===== src/rtl/sprite_renderer.sv =====
// Drives a rotating 1-bit sprite shift register from beam position: issues
// shiftf/shiftb strobes, registers the serial bit as pixel_on, realigns per frame.
module sprite_renderer #(
  parameter int WIDTH   = 10,
  parameter int HEIGHT  = 10,
  parameter int COORD_W = 10
) (
  input  logic               clk,
  input  logic               reset_n,
  input  logic [COORD_W-1:0] hpos,
  input  logic [COORD_W-1:0] vpos,
  input  logic               frame_start,
  input  logic [COORD_W-1:0] sprite_x,
  input  logic [COORD_W-1:0] sprite_y,
  input  logic [1:0]         scale,
  input  logic               sprite_bit,
  output logic               shiftf,
  output logic               shiftb,
  output logic               pixel_on,
  output logic               overrun
);
  localparam int TOTAL = WIDTH * HEIGHT;
  localparam int POS_W = $clog2(TOTAL);
  localparam int COL_W = $clog2(WIDTH);
  localparam int ROW_W = $clog2(HEIGHT + 1);
  localparam int CNT_W = $clog2(WIDTH + 1);
  localparam int WIN_W = COORD_W + 4;

  typedef enum logic [1:0] {IDLE, DRAW, REWIND, ALIGN} state_t;

  state_t             state_q, state_d;
  logic [POS_W-1:0]   pos_q, pos_d;
  logic [ROW_W-1:0]   row_q, row_d;
  logic [2:0]         rep_q, rep_d;
  logic [COL_W-1:0]   col_q, col_d;
  logic [2:0]         sub_q, sub_d;
  logic [CNT_W-1:0]   cnt_q, cnt_d;
  logic [COORD_W-1:0] x_q, x_d;
  logic [COORD_W-1:0] y_q, y_d;
  logic [1:0]         scale_q, scale_d;
  logic               pixel_q, pixel_d;
  logic               overrun_q, overrun_d;

  logic [2:0]       rep_max;
  logic [WIN_W-1:0] win_top, win_bot, vpos_ext;
  logic             entry_hit;

  // Window compare is widened so y + (HEIGHT << scale) never wraps.
  assign rep_max   = 3'((4'd1 << scale_q) - 4'd1);
  assign win_top   = WIN_W'(y_q);
  assign win_bot   = win_top + (WIN_W'(HEIGHT) << scale_q);
  assign vpos_ext  = WIN_W'(vpos);
  assign entry_hit = (hpos == x_q) && (vpos_ext >= win_top) && (vpos_ext < win_bot)
                   && (row_q < ROW_W'(HEIGHT));

  assign pixel_on = pixel_q;
  assign overrun  = overrun_q;

  always_comb begin
    state_d   = state_q;
    pos_d     = pos_q;
    row_d     = row_q;
    rep_d     = rep_q;
    col_d     = col_q;
    sub_d     = sub_q;
    cnt_d     = cnt_q;
    x_d       = x_q;
    y_d       = y_q;
    scale_d   = scale_q;
    pixel_d   = 1'b0;
    overrun_d = overrun_q;
    shiftf    = 1'b0;
    shiftb    = 1'b0;

    if (entry_hit && (state_q == REWIND || state_q == ALIGN)) overrun_d = 1'b1;

    case (state_q)
      IDLE: begin
        if (entry_hit) begin
          state_d = DRAW;
          col_d   = '0;
          sub_d   = '0;
        end
      end
      DRAW: begin
        pixel_d = sprite_bit;
        if (sub_q == rep_max) begin
          shiftf = 1'b1;
          sub_d  = '0;
          col_d  = col_q + COL_W'(1);
          if (col_q == COL_W'(WIDTH - 1)) begin
            if (rep_q == rep_max) begin
              rep_d   = '0;
              row_d   = row_q + ROW_W'(1);
              state_d = IDLE;
            end else begin
              rep_d   = rep_q + 3'd1;
              cnt_d   = CNT_W'(WIDTH);
              state_d = REWIND;
            end
          end
        end else begin
          sub_d = sub_q + 3'd1;
        end
      end
      REWIND: begin
        shiftb = 1'b1;
        cnt_d  = cnt_q - CNT_W'(1);
        if (cnt_q == CNT_W'(1)) state_d = IDLE;
      end
      ALIGN: shiftf = 1'b1;
      default: state_d = IDLE;
    endcase

    if (shiftf)      pos_d = (pos_q == POS_W'(TOTAL - 1)) ? '0 : pos_q + POS_W'(1);
    else if (shiftb) pos_d = (pos_q == '0) ? POS_W'(TOTAL - 1) : pos_q - POS_W'(1);

    if (state_q == ALIGN && pos_d == '0) state_d = IDLE;

    // Alignment decision uses the post-strobe position of this cycle.
    if (frame_start) begin
      x_d     = sprite_x;
      y_d     = sprite_y;
      scale_d = scale;
      row_d   = '0;
      rep_d   = '0;
      state_d = (pos_d != '0) ? ALIGN : IDLE;
    end
  end

  always_ff @(posedge clk) begin
    if (!reset_n) begin
      state_q   <= IDLE;
      pos_q     <= '0;
      row_q     <= '0;
      rep_q     <= '0;
      col_q     <= '0;
      sub_q     <= '0;
      cnt_q     <= '0;
      x_q       <= '0;
      y_q       <= '0;
      scale_q   <= '0;
      pixel_q   <= 1'b0;
      overrun_q <= 1'b0;
    end else begin
      state_q   <= state_d;
      pos_q     <= pos_d;
      row_q     <= row_d;
      rep_q     <= rep_d;
      col_q     <= col_d;
      sub_q     <= sub_d;
      cnt_q     <= cnt_d;
      x_q       <= x_d;
      y_q       <= y_d;
      scale_q   <= scale_d;
      pixel_q   <= pixel_d;
      overrun_q <= overrun_d;
    end
  end
endmodule

===== config.mk =====
export PLATFORM = asap7
export DESIGN_NAME = sprite_renderer
export DESIGN_NICKNAME = d
export VERILOG_FILES = /design/src/rtl/sprite_renderer.sv
export SDC_FILE = /design/constraint.sdc
export NUM_CORES = 1
export LEC_CHECK = 0
export ABC_CLOCK_PERIOD_IN_PS = 1870
export BUFFER_PORTS_ARGS = -buffer_cell BUFx2_ASAP7_75t_R
export CAP_MARGIN = 20
export CORE_AREA = 1.5 1.5 10.9 11.1
export CORNER = WC
export CTS_CLUSTER_DIAMETER = 5
export DETAILED_ROUTE_END_ITERATION = 10
export DIE_AREA = 0 0 12.4 12.6
export GPL_TIMING_DRIVEN = 0
export PLACE_DENSITY = 0.87
export SLEW_MARGIN = 20
export SYNTH_ARGS = -nofsm -noshare
export SYNTH_HDL_FRONTEND = slang
export SYNTH_SLANG_ARGS = --single-unit

===== constraint.sdc =====
# times in ps, capacitances in fF
create_clock -name clk -period 1870 [get_ports clk]
set_input_delay 187 -clock clk [delete_from_list [all_inputs] [get_ports clk]]
set_output_delay 187 -clock clk [all_outputs]
set_load 0.5 [all_outputs]

# Word level (Yosys, flattened, before mapping)
# Cells that the tools add are included.
# totals
ff_bits,51
input_bits,46
out_inout_bits,4
# op_classes
addsub,9
magnitude_cmp,3
n_eq_ne,17
shifts,2
muxes,27
bitwise_logic,1
n_reduce_logical,21
# ops
operator,n
$mux W7,4
$mux W4,5
$mux W2,8
$pmux W4 S2,2
$add A10 B14 Y14,1
$logic_not A7 Y1,2
$lt A10 B14 Y1,1
$shl A4 B2 Y14 const A,1
$ne A4 B4 Y1 const B,3
$eq A10 B10 Y1,1
$ge A10 B10 Y1,1
$mux W3,3
$add A4 B1 Y4 const B,2
$ne A2 B2 Y1 const B,4
$reduce_and A4 Y1,2
$add A7 B1 Y7 const B,1
$eq A7 B7 Y1 const B,1
$reduce_bool A7 Y1,1
$sub A7 B1 Y7 const B,1
$add A3 B1 Y3 const B,2
$eq A3 B3 Y1,2
$pmux W2 S3,1
$pmux W3 S2,1
$reduce_and A3 Y1,2
other kinds (20),28

# Longest topological paths before layout
# Gate-level depths: netlist of the first run.
# depth
depth_word,10
depth_mapped,14

# Worst setup path after synthesis of the first run
# Ideal clock, no wire load.
# synth_timing
path_kind,register to register
startpoint,register sub_q[0]
endpoint,register state_q[1]
setup_ps,9.2
t_arrival_ps,639.3
required_time_ps,1860.8
slack_ps,1221.5
path_stages_with_launch,14
synth_period_minus_slack_ps,648.5
cell_sequence,DFFHQNx1 -> XNOR2x1 -> AND2x2 -> OR3x1 -> BUFx6f -> NAND2x2 -> INVx4 -> AND2x4 -> AO22x2 -> OR4x1 -> OR4x1 -> AND2x2 -> OA211x2 -> OA21x2
# synth_via
elab_chain_cells,8
elab_cells_between_ends,16
classes_between,eq/ne (5); mux (6); reduce/logical (5)
# synth_lines
item,line,source
"start, declared",36,"logic [2:0] sub_q, sub_d;"
"start signal, assigned",151,sub_q <= sub_d;
$eq A3 B3 Y1 *,87,if (sub_q == rep_max) begin
$mux W1 *,87,
$pmux W1 S2 *,77,case (state_q)
net shiftf,17,"output logic shiftf,"
$mux W7 *,115,if (shiftf) pos_d = (pos_q == POS_W'(TOTAL - 1)) ? '0 : pos_q + POS_W'(1);
$logic_not A7 Y1,118,if (state_q == ALIGN && pos_d == '0) state_d = IDLE;
$logic_and A1 B1 Y1,118,
$ne A4 B4 Y1 (no source line) (tied with other cells),--,
$reduce_and A5 Y1 (no source line) or $mux W2 (tied branches),--,
"end signal, assigned",146,state_q <= state_d;
"end, declared",31,"state_t state_q, state_d;"
# The timed path passes the listed nets; every way through them passes the cells marked *.
# A chain may end at the register's enable or synchronous reset.

# Final worst setup path of the first run
# layout_timing
startpoint,register scale_q[1]
endpoint,register col_q[3]
# layout_via
elab_chain_cells,7
elab_cells_between_ends,11
classes_between,add/sub (2); order compare (1); eq/ne (3); shift (2); reduce/logical (3)
# layout_lines
item,line,source
"start, declared",40,"logic [1:0] scale_q, scale_d;"
"start signal, assigned",155,scale_q <= scale_d;
$shl A4 B2 Y14,51,assign win_bot = win_top + (WIN_W'(HEIGHT) << scale_q);
$add A10 B14 Y14,51,
$lt A10 B14 Y1,53,assign entry_hit = (hpos == x_q) && (vpos_ext >= win_top) && (vpos_ext < win_bot)
$logic_and A1 B1 Y1,53,
$logic_and A1 B1 Y1,54,&& (row_q < ROW_W'(HEIGHT));
$ne A2 B2 Y1 (no source line),--,
$reduce_and A3 Y1 (no source line) *,--,
"end signal, assigned",150,col_q <= col_d;
"end, declared",35,"logic [COL_W-1:0] col_q, col_d;"
# Every way passes the cells marked *; elsewhere a longest branch is shown, timed or not.

==> out/metrics.cfg, run 1 <==
[die]
dieWidth_um = 12.4
die_h_um = 12.6
core_sq_um = 88.3
dieArea_sq_um = 156
start_util = 0.626
rows = 35
ioPinCount = 50

[clock_tree]
cts_inserted_buffers = 5
clock_latency_ps = 88
clk_pin_slew_ps = 78
ctsHoldBuffers = 0
cts_tree = done
cts_resized = 0
htree_levels = 2
cts_setup_buffers = 0
cts_root_buffer = BUFx2
ctsLongestPathBuffers = 2
cts_sinks = 51

[hold_path]
min_path_cells = 2
hold_path.class = flip-flop to flip-flop
min_to = overrun$_SDFFE_PN0P_
hp-start = overrun$_SDFFE_PN0P_

[worst_setup_path]
timing.rr.start = scale_q[1]$_SDFFE_PN0P_
cp.buffers_inverters = 3
arrival_ps = 753
cp-start-kind = flip-flop
cp_slowest_cell = DFFHQNx1
r2r-end = col_q[3]$_SDFFE_PN0P_
path_common_cell = BUFx2
critical-path-top-delay-family = simple AND/OR/NAND/NOR gates
path_max_fanout = 10
critPathKind = flip-flop to flip-flop
r2r_slack_ps = 1184
r2r_cells = 13
end_kind = flip-flop
crit_chain = BUFx3 -> BUFx2 -> NOR2x1 -> OA21x2 -> AO221x1 -> AND3x1 -> XNOR2x2 -> OR2x2 -> OR4x1 -> AO31x2 -> NAND2x1 -> AO32x1 -> BUFx2
max_stage_delay_ps = 86
cp.required_ps = 1937

[power]
power.total_uw = 94.5
power_density_mw_per_mm2 = 1540
power_leakage_nw = 713
irDropWorstVdd_uv = 753

[finish]
multi_input_area_sq_um = 34.5
final_cells = 585
antenna_cells = 0
utilization = 0.696
syn_to_final_growth_pct = 11.2
stdcell_area_sq_um = 61.5
drive_above_1_share = 0.447
ff_latch_area_sq_um = 14.9
final_nets = 560
fillers = 466

[sta]
holdWs_ps = 99.0
final-setup-viol-count = 0
slew_headroom = 0.631
period_share = 0.367
fmaxAchievable_mhz = 1460
hold_viol = 0
rsz0062_at_grt = false
min_period_ps = 686
tns_ps = 0
fin_skew_ps = 13.5
worst_pin_slew_ps = 118
layout_setup_ws_ps = 1184
slew_violations = 0

[detailed_routing]
wl_um = 996
drt_iter0_markers = 102
ant_nets = 0
wire_per_inst_um = 1.70
via_per_inst = 7.03
drt_first_pass_iters = 2
drc_errors = 0
vias = 4111

[yosys]
yosysWarningCount = 1
syn_area_sq_um = 55.3
syn-num-nets = 505
synthCells = 459
syn_avg_cell_area_sq_um = 0.120
ys_types = 40
ys_seq_elements = 51
synth_ff_type = DFFHQNx1
synth-async-reset-ratio = 0
seq_area_frac_synth = 0.269

[global_routing]
grt_overflow = 0
track_usage = 0.0780
grt_pass1_vias = 3832
grt_max_degree = 16
grt_pass1_wl_um = 1660

[placement]
placed_cells = 577
gp_congestion = 0.541
place.port_buffers = 48
place_area_sq_um = 60.8
detailed_place_hpwl_um = 807
pre_cts_slack_ps = 1174

[run]
drv_cap = 0

[outcome]
status = finished, final reports clean

## how the worst max path moves through the flow
stage | from | to | slack (ps) | depth (start not counted)
after floorplan | sub_q[0]$_SDFFE_PN0P_ | state_q[1]$_SDFFE_PN0P_ | 1222 | 13
after global placement | hpos[1] | sub_q[0]$_SDFFE_PN0P_ | 1176 | 12
after detailed placement | hpos[1] | sub_q[0]$_SDFFE_PN0P_ | 1174 | 12
after CTS | y_q[2]$_SDFFE_PN0P_ | sub_q[0]$_SDFFE_PN0P_ | 1184 | 11
after global routing | scale_q[1]$_SDFFE_PN0P_ | col_q[3]$_SDFFE_PN0P_ | 1166 | 13
final | scale_q[1]$_SDFFE_PN0P_ | col_q[3]$_SDFFE_PN0P_ | 1184 | 13
## metal layers
| layer | GRT usage | wire [um] | part of all wire |
|---|---|---|---|
| M2 | 0.173 | 372 | 0.37 |
| M3 | 0.158 | 487 | 0.49 |
| M4 | 0.0276 | 103 | 0.10 |
| M5 | 0.0203 | 32 | 0.032 |
| M6 | 0 | 0 | 0 |
| M7 | 0 | 0 | 0 |
## worst reg2reg max path, stage by stage, from the launching register on
cell and delay, ps:
DFFHQNx1 86, BUFx3 40, BUFx2 54, NOR2x1 39, OA21x2 39, AO221x1 50, AND3x1 54, XNOR2x2 56
OR2x2 38, OR4x1 70, AO31x2 55, NAND2x1 25, AO32x1 37, BUFx2 27
## synthesized netlist by cell type (5+ instances only)
library cell / count / area, sq um
AND2x2: 23 / 2.01
AND3x1: 28 / 2.45
AND4x1: 11 / 1.12
AO21x1: 20 / 1.75
AO31x2: 5 / 1.17
AO32x1: 5 / 0.583
AOI21x1: 8 / 0.933
AOI22x1: 5 / 0.729
BUFx2: 48 / 3.50
DFFHQNx1: 51 / 14.9
INVx1: 44 / 1.92
NAND2x1: 41 / 3.59
NOR2x1: 13 / 1.14
OA211x2: 32 / 3.73
OA21x2: 11 / 1.12
OAI21x1: 7 / 0.816
OR2x2: 12 / 1.05
OR3x1: 18 / 1.57
OR4x1: 9 / 0.919
XNOR2x2: 12 / 1.92
XOR2x2: 17 / 2.73
## cells in the final DEF, fill, tap and decap left out, drive strengths merged, types with 3 or more instances in the layout
master / n
DFFHQN: 51
AND3: 28
AOI211: 4
INV: 46
AOI21: 8
XNOR2: 13
BUF: 106
OA211: 32
AND2: 24
AND4: 11
OR5: 3
AND5: 3
AO21: 20
AOI22: 5
OR3: 18
AO31: 5
OAI21: 7
XOR2: 17
AO221: 4
OR4: 9
OA21: 11
AO22: 4
NOR2: 13
NAND2: 42
OAI22: 4
OR2: 12
AO32: 5
## report_power, final
group	leakage, nW	switching (mW)	internal (mW)
clock network	9.31	0.00799	0.00363
registers	138	0.00390	0.0310
logic	566	0.0220	0.0252
total	713	0.0339	0.0599
## final cells by class
class	instances	share of cell area
Inverter	45	0.0327
Buffer	51	0.0631
Sequential cell	51	0.242
Tap cell	70	0.0332
Multi-Input combinational cell	312	0.561
Clock inverter	1	0.00166
Clock buffer	7	0.00901
Timing Repair Buffer	48	0.0569
## sequential cells by signal (all words and copies together), names as in the netlist
signal / cells
rep_q: 3
overrun: 1
pos_q: 7
scale_q: 2
state_q: 2
x_q: 10
col_q: 4
row_q: 4
y_q: 10
cnt_q: 4
pixel_on: 1
sub_q: 3
## cell families (layout without fill, tap and decap cells)
| kind of cell | after synthesis | count (layout) | share of synthesized area |
|---|---|---|---|
| adder cells (fa/ha/maj) | 2 | 2 | 0.00475 |
| AO/OA/AOI/OAI | 114 | 114 | 0.255 |
| XOR/XNOR | 30 | 30 | 0.0873 |
| AND/OR/NAND/NOR | 166 | 166 | 0.277 |
| buffers and inverters | 96 | 152 | 0.107 |
| flip-flops | 51 | 51 | 0.269 |
No activity file was read; power rests on OpenSTA's default activity.
==> run 2: changes to the inputs <==
- ABC_CLOCK_PERIOD_IN_PS: 1870 -> 717
- CORE_AREA: 1.5 1.5 10.9 11.1 -> 1.5 1.5 11.3 11.5
- DIE_AREA: 0 0 12.4 12.6 -> 0 0 12.8 13
- PLACE_DENSITY: 0.87 -> 0.81
- clock period: 1870 -> 717 ps (I/O delays scaled with it)
==> run 2 against run 1 <==
Cell count rose by 0.34%. First-iteration DRC count is 9.8% lower. Critical path type unchanged. Combinational power rose to 2.6 times the previous value. Core utilization shrank 4.9 points. Via count grew 0.24%. Register-to-register slack lost 1200 ps. Clock-buffer cell count fell by 1. Largest cell class unchanged. Final area about the same. Sequential power grew to 2.6 times the previous value.
==> out/metrics.cfg, run 2 (synthesized netlist as in run 1, its figures left out) <==
[clock_tree]
clock_latency_ps = 86  ; was 88 ps
cts_root_buffer = BUFx2  ; unchanged
ctsLongestPathBuffers = 2  ; unchanged
cts_sinks = 51  ; unchanged
cts_inserted_buffers = 5  ; unchanged
htree_levels = 2  ; unchanged
cts_resized = 0  ; unchanged
cts_tree = done  ; unchanged
clk_pin_slew_ps = 69  ; was 78 ps
cts_setup_buffers = 0  ; unchanged

[sta]
min_period_ps = 684  ; was 686 ps
final-setup-viol-count = 0  ; unchanged
slew_violations = 0  ; unchanged
period_share = 0.954  ; was 0.367
fmaxAchievable_mhz = 1460  ; about the same
worst_pin_slew_ps = 123  ; was 118 ps
hold_viol = 0  ; unchanged
tns_ps = 0  ; unchanged
slew_headroom = 0.616  ; was 0.631
rsz0062_at_grt = false  ; unchanged
fin_skew_ps = 11.8  ; was 13.5 ps

[worst_setup_path]
r2r_cells = 13  ; unchanged
end_kind = flip-flop  ; unchanged
path_max_fanout = 10  ; unchanged
critPathKind = flip-flop to flip-flop  ; unchanged
crit_start = scale_q[1]$_SDFFE_PN0P_  ; unchanged
arrival_ps = 754  ; was 753 ps
cp.required_ps = 787  ; was 1937 ps
r2r_slack_ps = 33  ; was 1184 ps
timing.rr.start = scale_q[1]$_SDFFE_PN0P_  ; unchanged
cp-start-kind = flip-flop  ; unchanged
r2r-end = sub_q[0]$_SDFFE_PN0P_  ; was col_q[3]$_SDFFE_PN0P_

[detailed_routing]
drc_errors = 0  ; unchanged
wire_per_inst_um = 1.69  ; was 1.70 um
drt_iter0_markers = 92  ; was 102
vias = 4121  ; was 4111
via_per_inst = 7.02  ; was 7.03
wl_um = 992  ; was 996 um
drt_first_pass_iters = 4  ; was 2
ant_nets = 0  ; unchanged

[placement]
place.port_buffers = 48  ; unchanged
gp_congestion = 0.541  ; about the same
place_area_sq_um = 60.9  ; was 60.8 sq um
detailed_place_hpwl_um = 816  ; was 807 um

[finish]
final_nets = 561  ; was 560
antenna_cells = 0  ; unchanged
reg_top3 = x_q (10), y_q (10), pos_q (7)  ; unchanged
stdcell_area_sq_um = 61.5  ; about the same
final_cell_mix = BUFx2 (103), DFFHQNx1 (51), INVx1 (44), NAND2x1 (41), OA211x2 (32)  ; was BUFx2 (102), DFFHQNx1 (51), INVx1 (44), NAND2x1 (41), OA211x2 (32)
drive_above_1_share = 0.447  ; unchanged
syn_to_final_growth_pct = 11.2  ; about the same
layout_commonest_cell = BUFx2  ; unchanged

[hold_path]
min_to = pixel_on$_SDFF_PN0_  ; was overrun$_SDFFE_PN0P_
min_path_cells = 3  ; was 2
hp-start = sprite_bit  ; was overrun$_SDFFE_PN0P_
hold_path.class = input port to flip-flop  ; was flip-flop to flip-flop

[outcome]
status = finished, final reports clean  ; unchanged

[power]
power_density_mw_per_mm2 = 3940  ; was 1540 mW/mm^2
power.total_uw = 242  ; was 94.5 uW
power_leakage_nw = 711  ; was 713 nW
irDropWorstVdd_uv = 1720  ; was 753 uV

[die]
core_sq_um = 95.0  ; was 88.3 sq um
dieWidth_um = 12.8  ; was 12.4 um
rows = 36  ; was 35
start_util = 0.582  ; was 0.626
dieArea_sq_um = 166  ; was 156 sq um
die_h_um = 13  ; was 12.6 um
ioPinCount = 50  ; unchanged

[global_routing]
track_usage = 0.0739  ; was 0.0780
grt_overflow = 0  ; unchanged
grt_max_degree = 15  ; was 16
grt_pass1_wl_um = 1680  ; was 1660 um
grt_pass1_vias = 3927  ; was 3832

[run]
drv_cap = 0  ; unchanged

[run 2: power by group]
part           total, mW  leakage (nW)  switching (mW)  internal [mW]
Sequential        0.0913           138          0.0103         0.0809
Clock             0.0270          6.72          0.0198        0.00719
Combinational      0.124           567          0.0576         0.0658
[run 2: final cells by class]
cell class	count	area (sq um)
multi-input cells	312	34.5
clock inverters	1	0.0729
inverters	45	2.01
repair buffers	49	3.57
fillers	575	33.5
well taps	72	2.10
flip-flops and latches	51	14.9
plain buffers	51	3.88
clock buffers	6	0.437
[run 2: metal layers]
layer / GRT usage / wire, um / up-vias
M1: - / - / 1694
M2: 0.160 / 379 / 2222
M3: 0.154 / 495 / 176
M4: 0.0231 / 85 / 29
M5: 0.0204 / 32 / 0
M6: 0 / 0 / 0
M7: 0 / 0 / -
[run 2: worst max path at each step]
stage / to / slack (ps) / cells after the start
after detailed placement: sub_q[0]$_SDFFE_PN0P_ / 39 / 13
after CTS: col_q[3]$_SDFFE_PN0P_ / 34 / 13
after global routing: state_q[1]$_SDFFE_PN0P_ / 14 / 13
final: sub_q[0]$_SDFFE_PN0P_ / 33 / 13
after global placement: state_q[1]$_SDFFE_PN0P_ / 42 / 13
after floorplan: state_q[1]$_SDFFE_PN0P_ / 69 / 13
[run 2: critical path: stages (launching register included)]
cell and delay (ps):
DFFHQNx1 85, BUFx3 40, BUFx2 53, NOR2x1 39, OA21x2 39, AO221x1 48, AND3x1 54, XNOR2x2 57
OR2x2 37, OR4x1 69, AO31x2 56, NAND2x1 23, OA211x2 42, BUFx2 26
[run 2: what timing repair did]
action | in CTS | in global routing
endpoints found under the setup margin | 0 | 0
hold buffers | 1 | 0
endpoints found under the hold margin | 1 | 0
[run 2: stage by stage]
step	cells	worst slack (ps)	utilization	hold WS, ps
2_1_floorplan	459	68.5	-	75.6
3_5_place_dp	579	38.5	0.641	102
3_3_place_gp	579	42.3	0.641	101
6_report	587	32.7	0.647	23.8
4_1_cts	587	34.1	0.647	25.0
5_1_grt	587	13.7	0.647	20.3
==> run 3: changes to the inputs <==
- ABC_CLOCK_PERIOD_IN_PS: 717 -> 840
- BUFFER_PORTS_ARGS: -buffer_cell BUFx2_ASAP7_75t_R -> unset
- CORE_AREA: 1.5 1.5 11.3 11.5 -> 1.5 1.5 10.9 11.1
- DIE_AREA: 0 0 12.8 13 -> 0 0 12.4 12.6
- DONT_BUFFER_PORTS: unset -> 1
- PLACE_DENSITY: 0.81 -> 0.82
- clock period: 717 -> 840 ps (I/O delays scaled with it)
==> run 3 against run 2 <==
Setup slack improved by 110 ps. Clock skew fell by 2.0 ps. Clock-buffer cell count did not move. Sequential power fell by 15%. Register-to-register slack improved by 110 ps. Die area fell by 6.1%. Via count fell by 4.7%. Critical path depth did not move. Largest power group unchanged.
==> out/metrics.cfg, run 3 (synthesized netlist as in run 1, its figures left out) <==
[finish]
multi_input_area_sq_um = 34.5  ; unchanged
reg_top3 = x_q (10), y_q (10), pos_q (7)  ; unchanged
stdcell_area_sq_um = 58.0  ; was 61.5 sq um
utilization = 0.657  ; was 0.647
layout_commonest_cell = BUFx2  ; unchanged
ff_latch_area_sq_um = 14.9  ; unchanged
antenna_cells = 0  ; unchanged
syn_to_final_growth_pct = 4.88  ; was 11.2%
fillers = 473  ; was 575
final_nets = 513  ; was 561
final_cell_mix = BUFx2 (55), DFFHQNx1 (51), INVx1 (44), NAND2x1 (41), OA211x2 (32)  ; was BUFx2 (103), DFFHQNx1 (51), INVx1 (44), NAND2x1 (41), OA211x2 (32)
drive_above_1_share = 0.391  ; was 0.447

[power]
power_density_mw_per_mm2 = 3520  ; was 3940 mW/mm^2
p_clk_frac = 0.119  ; was 0.111
seqPwrFrac = 0.382  ; was 0.377
p_sw_frac = 0.364  ; was 0.362
combPwrFrac = 0.499  ; was 0.512
p_sw_uw = 74.4  ; was 87.6 uW
irDropWorstVdd_uv = 1540  ; was 1720 uV
p_int_uw = 129  ; was 154 uW
power_leakage_nw = 664  ; was 711 nW

[detailed_routing]
wire_per_inst_um = 1.85  ; was 1.69 um
drc_errors = 0  ; unchanged
via_per_inst = 7.30  ; was 7.02
ant_nets = 0  ; unchanged
wl_um = 997  ; was 992 um
drt_iter0_markers = 94  ; was 92
drt_first_pass_iters = 3  ; was 4
vias = 3926  ; was 4121

[sta]
hold_viol = 0  ; unchanged
worst_pin_slew_ps = 119  ; was 123 ps
rsz0062_at_grt = false  ; unchanged
final-setup-viol-count = 0  ; unchanged
fmaxAchievable_mhz = 1440  ; was 1460 MHz
min_period_ps = 694  ; was 684 ps
slew_headroom = 0.627  ; was 0.616
period_share = 0.826  ; was 0.954
tns_ps = 0  ; unchanged
slew_violations = 0  ; unchanged
fin_skew_ps = 9.80  ; was 11.8 ps

[clock_tree]
cts_root_buffer = BUFx2  ; unchanged
clk_pin_slew_ps = 70  ; was 69 ps
ctsHoldBuffers = 1  ; unchanged
cts_resized = 0  ; unchanged
cts_inserted_buffers = 5  ; unchanged
cts_setup_buffers = 0  ; unchanged
cts_tree = done  ; unchanged
cts_sinks = 51  ; unchanged
ctsLongestPathBuffers = 2  ; unchanged
clock_latency_ps = 87  ; was 86 ps
htree_levels = 2  ; unchanged

[worst_setup_path]
end_kind = flip-flop  ; unchanged
critPathKind = flip-flop to flip-flop  ; unchanged
cp.required_ps = 930  ; was 787 ps
path_max_fanout = 8  ; was 10
cp-start-kind = flip-flop  ; unchanged
arrival_ps = 783  ; was 754 ps

[global_routing]
grt_overflow = 0  ; unchanged
grt_pass1_vias = 3619  ; was 3927
grt_pass1_wl_um = 1610  ; was 1680 um
grt_max_degree = 16  ; was 15
track_usage = 0.0764  ; was 0.0739

[die]
dieWidth_um = 12.4  ; was 12.8 um
dieArea_sq_um = 156  ; was 166 sq um
rows = 35  ; was 36
start_util = 0.626  ; was 0.582
core_sq_um = 88.3  ; was 95.0 sq um
die_h_um = 12.6  ; was 13 um
ioPinCount = 50  ; unchanged

[placement]
detailed_place_hpwl_um = 800  ; was 816 um
place_area_sq_um = 57.3  ; was 60.9 sq um
place.port_buffers = 0  ; was 48
gp_congestion = 0.538  ; was 0.541

[hold_path]
hold_path.class = input port to flip-flop  ; unchanged

[run]
drv_cap = 0  ; unchanged

[outcome]
status = finished, final reports clean  ; unchanged

-- run 3: final timing paths --
check / startpoint / endpoint / slack, ps / cells past startpoint
hold / removal: sprite_bit / pixel_on$_SDFF_PN0_ / 9 / 2
setup / recovery: sub_q[0]$_SDFFE_PN0P_ / state_q[1]$_SDFFE_PN0P_ / 146 / 13
hold reg to reg: overrun$_SDFFE_PN0P_ / overrun$_SDFFE_PN0P_ / 102 / 2
setup reg to reg: sub_q[0]$_SDFFE_PN0P_ / state_q[1]$_SDFFE_PN0P_ / 146 / 13
-- run 3: per-layer routing --
layer	track usage	wire length, um	vias to the layer above
M5	0.0264	46	0
M7	0	0	-
M6	0	0	0
M2	0.170	385	2114
M1	-	-	1599
M3	0.148	472	178
M4	0.0294	93	35
-- run 3: stage by stage --
step / power (mW) / hold WS [ps] / setup WS (ps) / std cells
floorplan: 0.172 / 87.9 / 192 / 459
global placement: 0.180 / 88.1 / 164 / 529
detailed placement: 0.181 / 88.3 / 159 / 529
CTS: 0.204 / 7.12 / 149 / 538
global route: 0.212 / 2.51 / 129 / 538
finish: 0.204 / 8.82 / 146 / 538
-- run 3: cell type report --
cell class,count,area share
multi-input cells,312,0.595
flip-flops and latches,51,0.257
plain buffers,51,0.0669
inverters,45,0.0347
clock inverters,2,0.00252
clock buffers,6,0.00755
well taps,70,0.0352
repair buffers,1,0.00126
-- run 3: power groups by stage --
| stage | sequential [mW] | combinational [mW] | clock, mW |
|---|---|---|---|
| detailed placement | 0.0803 | 0.101 | 0 |
| global route | 0.0787 | 0.107 | 0.0262 |
| finish | 0.0780 | 0.102 | 0.0244 |
| global placement | 0.0801 | 0.0996 | 0 |
| floorplan | 0.0792 | 0.0926 | 0 |
| CTS | 0.0779 | 0.102 | 0.0247 |
-- run 3: critical path, cell delays in order (launching register included) --
cell	delay, ps
DFFHQNx1	119
XNOR2x1	49
AND2x2	37
OR3x1	47
BUFx6f	34
NAND2x2	34
INVx4	25
AND2x4	38
AO32x1	50
OR4x1	53
OR4x1	78
AND2x2	45
OA211x2	48
OA21x2	37
